==> config.mk <==
export PLATFORM = asap7
export DESIGN_NAME = pong_match_controller
export DESIGN_NICKNAME = d
export VERILOG_FILES = /design/src/rtl/pong_match_controller.sv
export SDC_FILE = /design/constraint.sdc
export NUM_CORES = 1
export LEC_CHECK = 0
export ABC_AREA = 1
export BUFFER_PORTS_ARGS = -buffer_cell BUFx2_ASAP7_75t_R
export CAP_MARGIN = 40
export CORE_UTILIZATION = 45
export CORNER = TC
export DETAILED_ROUTE_END_ITERATION = 12
export SLEW_MARGIN = 20
export SYNTH_ARGS = -nofsm -noshare
export SYNTH_HDL_FRONTEND = slang
export SYNTH_SLANG_ARGS = --single-unit
export TNS_END_PERCENT = 5
==> constraint.sdc <==
# times in ps, capacitances in fF
create_clock -name CLOCK_50 -period 510 [get_ports CLOCK_50]
set_clock_uncertainty 20 [all_clocks]
set_input_delay 102 -clock CLOCK_50 [delete_from_list [all_inputs] [get_ports CLOCK_50]]
set_output_delay 102 -clock CLOCK_50 [all_outputs]
set_load 1 [all_outputs]
==> src/rtl/pong_match_controller.sv <==
// pong_match_controller
// Match-level sequencer for VGA Pong: game FSM, both scores, winner and
// game-over blink. Runs on CLOCK_50; frame pacing comes from frame_tick.
//
// Ports:
//   CLOCK_50        in   system clock
//   RESET_N         in   asynchronous active-low reset
//   frame_tick      in   one-cycle pulse per video frame
//   start           in   play enable level
//   miss_left       in   pulse, ball left the field on the left (P2 scores)
//   miss_right      in   pulse, ball left the field on the right (P1 scores)
//   ball_center     out  pulse, datapath re-centres the ball
//   ball_run        out  ball may move (PLAY only)
//   serve_dir       out  direction of next serve, 1 = toward right
//   score1/score2   out  player scores
//   numbers_active  out  score overlay enable (off during PLAY)
//   winner          out  00 none, 01 player 1, 10 player 2
//   blink           out  game-over blink for the winning digit
//   state           out  debug state: IDLE=0 SERVE=1 PLAY=2 POINT=3 OVER=4
//
// Optional feature macro PONG_DEUCE_EN: a win needs WIN_SCORE and a two-point
// lead; reaching 7 wins outright.
//
// state | meaning
// IDLE  | waiting for start, scores held
// SERVE | ball held centred for SERVE_FRAMES frames
// PLAY  | rally in progress, waiting for a miss
// POINT | score shown for POINT_FRAMES frames
// OVER  | winner shown, blink every BLINK_FRAMES frames

module pong_match_controller #(
    parameter int WIN_SCORE    = 5,
    parameter int SERVE_FRAMES = 60,
    parameter int POINT_FRAMES = 90,
    parameter int BLINK_FRAMES = 30
) (
    input  logic       CLOCK_50,
    input  logic       RESET_N,
    input  logic       frame_tick,
    input  logic       start,
    input  logic       miss_left,
    input  logic       miss_right,
    output logic       ball_center,
    output logic       ball_run,
    output logic       serve_dir,
    output logic [2:0] score1,
    output logic [2:0] score2,
    output logic       numbers_active,
    output logic [1:0] winner,
    output logic       blink,
    output logic [2:0] state
);

    typedef enum logic [2:0] {
        S_IDLE  = 3'd0,
        S_SERVE = 3'd1,
        S_PLAY  = 3'd2,
        S_POINT = 3'd3,
        S_OVER  = 3'd4
    } state_t;

    localparam logic [2:0]  WIN_LIM  = 3'(WIN_SCORE);
    localparam logic [15:0] SERVE_LD = 16'(SERVE_FRAMES);
    localparam logic [15:0] POINT_LD = 16'(POINT_FRAMES);
    localparam logic [15:0] BLINK_LD = 16'(BLINK_FRAMES);

    state_t      st;
    logic [15:0] frame_cnt;
    logic        start_q;
    logic [2:0]  s1_next;
    logic [2:0]  s2_next;
    logic        p1_wins;
    logic        p2_wins;
    logic        cnt_last;
    logic        abort;

    assign state    = st;
    assign s1_next  = score1 + 3'd1;
    assign s2_next  = score2 + 3'd1;
    // The state ends on the tick that finds the counter at 1.
    assign cnt_last = (frame_cnt <= 16'd1);
    assign abort    = !start && (st == S_SERVE || st == S_PLAY || st == S_POINT);

`ifdef PONG_DEUCE_EN
    // Compare in 4 bits so score + 2 cannot wrap.
    assign p1_wins = (s1_next == 3'd7) ||
                     ((s1_next >= WIN_LIM) && ({1'b0, s1_next} >= ({1'b0, score2} + 4'd2)));
    assign p2_wins = (s2_next == 3'd7) ||
                     ((s2_next >= WIN_LIM) && ({1'b0, s2_next} >= ({1'b0, score1} + 4'd2)));
`else
    assign p1_wins = (s1_next == WIN_LIM);
    assign p2_wins = (s2_next == WIN_LIM);
`endif

    always_ff @(posedge CLOCK_50 or negedge RESET_N) begin
        if (!RESET_N) begin
            st             <= S_IDLE;
            frame_cnt      <= 16'd0;
            start_q        <= 1'b0;
            ball_center    <= 1'b0;
            ball_run       <= 1'b0;
            serve_dir      <= 1'b0;
            score1         <= 3'd0;
            score2         <= 3'd0;
            numbers_active <= 1'b1;
            winner         <= 2'b00;
            blink          <= 1'b0;
        end else begin
            start_q     <= start;
            ball_center <= 1'b0;
            if (abort) begin
                st             <= S_IDLE;
                ball_center    <= 1'b1;
                ball_run       <= 1'b0;
                numbers_active <= 1'b1;
            end else begin
                case (st)
                    S_IDLE: begin
                        if (start) begin
                            st          <= S_SERVE;
                            ball_center <= 1'b1;
                            frame_cnt   <= SERVE_LD;
                        end
                    end
                    S_SERVE: begin
                        if (frame_tick) begin
                            if (cnt_last) begin
                                st             <= S_PLAY;
                                ball_run       <= 1'b1;
                                numbers_active <= 1'b0;
                            end else begin
                                frame_cnt <= frame_cnt - 16'd1;
                            end
                        end
                    end
                    S_PLAY: begin
                        if (miss_left && miss_right) begin
                            // Simultaneous miss: replay the serve, nobody scores.
                            st             <= S_SERVE;
                            ball_center    <= 1'b1;
                            frame_cnt      <= SERVE_LD;
                            ball_run       <= 1'b0;
                            numbers_active <= 1'b1;
                        end else if (miss_right || miss_left) begin
                            ball_run       <= 1'b0;
                            numbers_active <= 1'b1;
                            if (miss_right) begin
                                score1    <= s1_next;
                                serve_dir <= 1'b1;
                            end else begin
                                score2    <= s2_next;
                                serve_dir <= 1'b0;
                            end
                            if ((miss_right && p1_wins) || (miss_left && p2_wins)) begin
                                st        <= S_OVER;
                                winner    <= miss_right ? 2'b01 : 2'b10;
                                blink     <= 1'b1;
                                frame_cnt <= BLINK_LD;
                            end else begin
                                st        <= S_POINT;
                                frame_cnt <= POINT_LD;
                            end
                        end
                    end
                    S_POINT: begin
                        if (frame_tick) begin
                            if (cnt_last) begin
                                st          <= S_SERVE;
                                ball_center <= 1'b1;
                                frame_cnt   <= SERVE_LD;
                            end else begin
                                frame_cnt <= frame_cnt - 16'd1;
                            end
                        end
                    end
                    S_OVER: begin
                        if (start_q && !start) begin
                            st     <= S_IDLE;
                            score1 <= 3'd0;
                            score2 <= 3'd0;
                            winner <= 2'b00;
                            blink  <= 1'b0;
                        end else if (frame_tick) begin
                            if (cnt_last) begin
                                blink     <= ~blink;
                                frame_cnt <= BLINK_LD;
                            end else begin
                                frame_cnt <= frame_cnt - 16'd1;
                            end
                        end
                    end
                    default: begin
                        st             <= S_IDLE;
                        ball_run       <= 1'b0;
                        numbers_active <= 1'b1;
                    end
                endcase
            end
        end
    end

endmodule
==> impl_metrics.ini, run 1 <==
[die]
start_util = 0.463
die_y_um = 11.1
die_w_um = 11.1
io_pins = 22
rows = 33
dieArea_um2 = 123
core_um2 = 80.4

[global_route]
overflow = 0
use_m4 = 0.0204
globalRoutem2Util = 0.146
grt_pass1_vias = 2383
grt_use_total = 0.0662
grt_max_degree = 34
grt_pass1_wl_mm = 1.06
top_usage_layer = M2
grt_use_m3 = 0.136

[sta]
period_needed_ps = 395
slew_violations = 0
slew_headroom = 0.542
setup_tns_ps = 0
grt_setup_unrepaired = false
hold_viol_final = 0
finalSetupViolCount = 0
final_min_period_over_clock_period = 0.775
tightest_slew_ps = 147
max_freq_ghz = 2.53

[power_and_ir_drop]
vdd_ir_drop_max_mv = 1.70
leakagePower_nw = 29.6
cellPowerDensity_nw_per_um2 = 9520

[clock_tree]
postCtsHoldBufs = 0
clk_latency_ps = 52
cts_setup_buffers = 0
clockBufferDepth = 2
clkTransAtPathRegs_ps = 33
cts_tree = done
htreeDepth = 2
cts_buffers = 5
ctsRootBufferMaster = BUFx2
cts.sinks = 33
cts_resized = 0

[layout]
area_growth_pct = 12.8
final-instance-count-excl-fill = 416
diodes = 0
multiInputGateArea_um2 = 21.8
layout.nets = 355
n_fill_cell = 499
regArea_um2 = 12.5
fin_util = 0.523
drive_gt1_frac = 0.220

[yosys]
async_flop_share = 1.00
ys_seq_elements = 33
synth_area_per_cell_um2 = 0.127
netlist_area_um2 = 37.2
yosysWarnings = 1
netlist_top_cells_area = DFFASRHQNx1, NAND2x1, OAI21x1
synth_fa_ha_area_frac = 0
synth-main-ff-cell = DFFASRHQNx1
yosys-top-cells-count = NAND2x1, INVx1, DFFASRHQNx1, OAI21x1, NOR2x1
syn_inst = 294
synth_largest_area_cell = DFFASRHQNx1
synth.distinct_cells = 29
yosys.cell_count.top_type = NAND2x1
synthSimpleGateAreaFrac = 0.356
synth_comb_area_leader = simple AND/OR/NAND/NOR gates
synth_seq_area_share = 0.336
synth-compound-area-share = 0.213
synth_top_area_share = 0.336
synth_xor_area_frac = 0.0172

[placed_design]
dp_hpwl_um = 494
place_inst = 408
finalWeightedCongestion = 0.532
port_buffers = 21

[worst_hold_path]
hold_class = flip-flop to flip-flop

[setup_path]
crit_chain = NAND2x2 > NOR2x1 > AO21x1 > NAND3x2 > NOR2x2 > AOI21x1
cp.required_ps = 524
critPathMaxStageDelay_ps = 93
worstSetupEndpointType = flip-flop
worst_ep_arrival_time_ps = 409
cp_max_fo = 17
cp_top_family = simple AND/OR/NAND/NOR gates
cp-start-kind = flip-flop
critical_path_class = flip-flop to flip-flop
critical-path-slowest-cell = DFFASRHQNx1
crit_buf_inv = 0

[route]
drtIter0Drc = 20
drc = 0
vias_per_cell = 5.80
ant_nets = 0
vias = 2414
wire_per_inst_um = 1.50
drt_wl_total_um = 622
first_pass_iters = 2

[outcome]
outcome = complete, no violations

[flow_run]
maxCapViolations = 0
## final timing paths
kind | from | endpoint | slack, ps | cells after the start
max | state[1] | frame_cnt[12] | 115 | 6
min | serve_dir | serve_dir | 35 | 1
max reg2reg | state[1] | frame_cnt[12] | 115 | 6
min reg2reg | serve_dir | serve_dir | 35 | 1
max in group asynchronous | RESET_N | numbers_active | 351 | 1
min in group asynchronous | RESET_N | ball_center | 52 | 1
## metal layers
metal	wire length, um	vias to the layer above
M7	0	-
M3	306	68
M5	17	0
M4	31	18
M2	267	1322
M6	0	0
M1	-	1006
## layout make-up
type                    count  share of cell area
clock buffers               7              0.0146
clock inverters             1             0.00174
inverters                  45              0.0496
multi-input cells         210               0.520
flip-flops and latches     33               0.298
well taps                  66              0.0458
tie cells                  33              0.0344
repair buffers             21              0.0364
## sequential cells by signal, summed over array words and instances (netlist names)
name	flops
frame_cnt	16
score1	3
score2	3
state	3
winner	2
ball_center	1
ball_run	1
blink	1
numbers_active	1
serve_dir	1
start_q	1
## worst register-to-register path, stage delays in order (launching register included)
cell and delay, ps:
DFFASRHQNx1 93, NAND2x2 34, NOR2x1 60, AO21x1 54
NAND3x2 60, NOR2x2 38, AOI21x1 20
## cells by family after synthesis
group,Yosys count
compound gates,73
buf+inv,50
flops,33
xor+xnor,4
simple gates,133
other cells,1
## per-stage QoR
stage          setup slack [ps]  power, W  area, um2  hold WS, ps
2_1_floorplan               185  0.000325       38.6         35.1
4_1_cts                     112  0.000403       42.0         34.3
3_3_place_gp                120  0.000357       41.3         37.0
5_1_grt                     101  0.000418       42.0         32.6
6_report                    115  0.000400       42.0         35.4
3_5_place_dp                112  0.000358       41.3         37.9
## cell usage in the layout (no fill, tap or decap), types with 4 or more instances in the layout
cell type	instances
NAND2x1	46
AOI21x1	15
NAND3x1	8
NAND2x2	7
BUFx2	27
OR2x2	4
AND2x2	17
NOR2x1	29
OR3x1	5
INVx1	41
OAI21x1	33
AND3x1	9
DFFASRHQNx1	33
AO21x1	18
TIEHIx1	33
NOR2x2	4
## power by group
part	internal, W	switching [W]	total, W
registers	0.0000960	0.0000248	0.000121
clock network	0.0000192	0.0000265	0.0000458
logic	0.0000945	0.000139	0.000233
total	0.000210	0.000190	0.000400
(Power assumes the default switching activity.)
==> run 2: changes to the inputs <==
clock period = 390 ps   (was 510 ps; I/O delays follow)
==> run 2 against run 1 <==
Wire length increased by 3.1%. Global-route usage grew 0.15 points. Worst setup slack worse by 80 ps. Critical path depth up 3. Final cell count grew 1.2%. Die area unchanged. Power rose by 33%. Combinational power grew 35%. Count of clock-buffer cells in the layout did not move. Register-to-register slack lost 80 ps. Largest cell class unchanged.
==> impl_metrics.ini, run 2 (synthesized netlist as in run 1, its figures left out) <==
[outcome]
outcome = complete, no violations

[power_and_ir_drop]
cellPowerDensity_nw_per_um2 = 12500
leakagePower_nw = 30.3
vdd_ir_drop_max_mv = 3.02

[clock_tree]
clockBufferDepth = 2
clk_latency_ps = 53
clkTransAtPathRegs_ps = 30
cts_resized = 0
cts_tree = done
postCtsHoldBufs = 0
cts.sinks = 33
htreeDepth = 2
cts_setup_buffers = 0
ctsRootBufferMaster = BUFx2
cts_buffers = 5

[layout]
area_growth_pct = 14.0
top_register = frame_cnt
largest_reg_flops = 16
layout.nets = 360
n_fill_cell = 500
diodes = 0
fin_util = 0.528
drive_gt1_frac = 0.231
final_cell_mix = NAND2x1, INVx1, OAI21x1, DFFASRHQNx1, TIEHIx1
final_common_cell = NAND2x1

[placed_design]
finalWeightedCongestion = 0.532
port_buffers = 21
dp_hpwl_um = 513

[sta]
final_min_period_over_clock_period = 0.911
slew_headroom = 0.534
holdWs_ps = 11.0
setup_tns_ps = 0
max_freq_ghz = 2.81
tightest_slew_ps = 149
slew_violations = 0
finalSetupViolCount = 0
hold_viol_final = 0
grt_setup_unrepaired = false
period_needed_ps = 355

[route]
drt_wl_total_um = 641
first_pass_iters = 2
drc = 0
wire_per_inst_um = 1.52
vias = 2511
ant_nets = 0
vias_per_cell = 5.96
drtIter0Drc = 21

[die]
die_y_um = 11.1
rows = 33
io_pins = 22
die_w_um = 11.1
core_um2 = 80.4
start_util = 0.463
dieArea_um2 = 123

[setup_path]
cp_max_fo = 10
critical_path_class = flip-flop to flip-flop
cp-start-kind = flip-flop
worst_ep_arrival_time_ps = 369
cp.required_ps = 403
worstSetupEndpointType = flip-flop

[global_route]
grt_pass1_vias = 2388
grt_pass1_wl_mm = 1.08
overflow = 0
grt_use_total = 0.0677
grt_max_degree = 34

[flow_run]
maxCapViolations = 0

[worst_hold_path]
hold_class = input port to flip-flop
-- run 2: changes by cell type in the layout (fill, tap and decap cells not counted) --
cell,previous run,this run
BUFx3,0,5
-- run 2: worst paths after layout --
check / from / to / slack [ps] / cells past startpoint
worst max register to register: state[1] / frame_cnt[15] / 35 / 9
min in group asynchronous: RESET_N / start_q / 28 / 1
worst max-delay path: state[1] / frame_cnt[15] / 35 / 9
max in group asynchronous: RESET_N / numbers_active / 254 / 1
worst min register to register: serve_dir / serve_dir / 35 / 1
worst min-delay path: start / start_q / 11 / 1
-- run 2: worst max-delay path, stage by stage, from the launching register on --
cell and delay (ps):
DFFASRHQNx1 93, NAND2x2 33, NOR2x1 24, BUFx3 38
INVx2 16, NAND2x1 11, NAND2x1 23, AND2x4 36
NOR2x2 23, AOI21x1 18
-- run 2: final cells by class --
| cell class | count | area (um2) | area share |
|---|---|---|---|
| Clock buffer | 7 | 0.612 | 0.0144 |
| Clock inverter | 1 | 0.0729 | 0.00172 |
| Inverter | 45 | 2.08 | 0.0491 |
| Multi-Input combinational cell | 210 | 21.8 | 0.514 |
| Sequential cell | 33 | 12.5 | 0.295 |
| Tap cell | 66 | 1.92 | 0.0453 |
| Tie cell | 33 | 1.44 | 0.0340 |
| Timing Repair Buffer | 26 | 1.97 | 0.0464 |
-- run 2: metrics by stage --
stage          setup slack, ps  cells  power, W  area, um2
6_report                  34.5    421  0.000531       42.4
2_1_floorplan             65.4    326  0.000426       38.6
3_5_place_dp              34.4    413  0.000475       41.8
4_1_cts                   35.5    421  0.000534       42.4
5_1_grt                   24.6    421  0.000554       42.4
3_3_place_gp              41.3    413  0.000474       41.8
-- run 2: per-layer routing --
layer	track usage	routed length [um]	vias up	part of all wire
M7	0	0	-	0
M6	0	0	0	0
M5	0.0164	16	0	0.025
M4	0.0217	38	18	0.059
M3	0.143	327	85	0.51
M2	0.147	259	1392	0.40
M1	-	-	1016	-
-- run 2: power breakdown --
part	internal (W)	switching [W]	leakage (nW)	total, W
clock network	0.0000252	0.0000351	0.725	0.0000603
registers	0.000125	0.0000297	5.36	0.000155
logic	0.000129	0.000186	24.2	0.000315
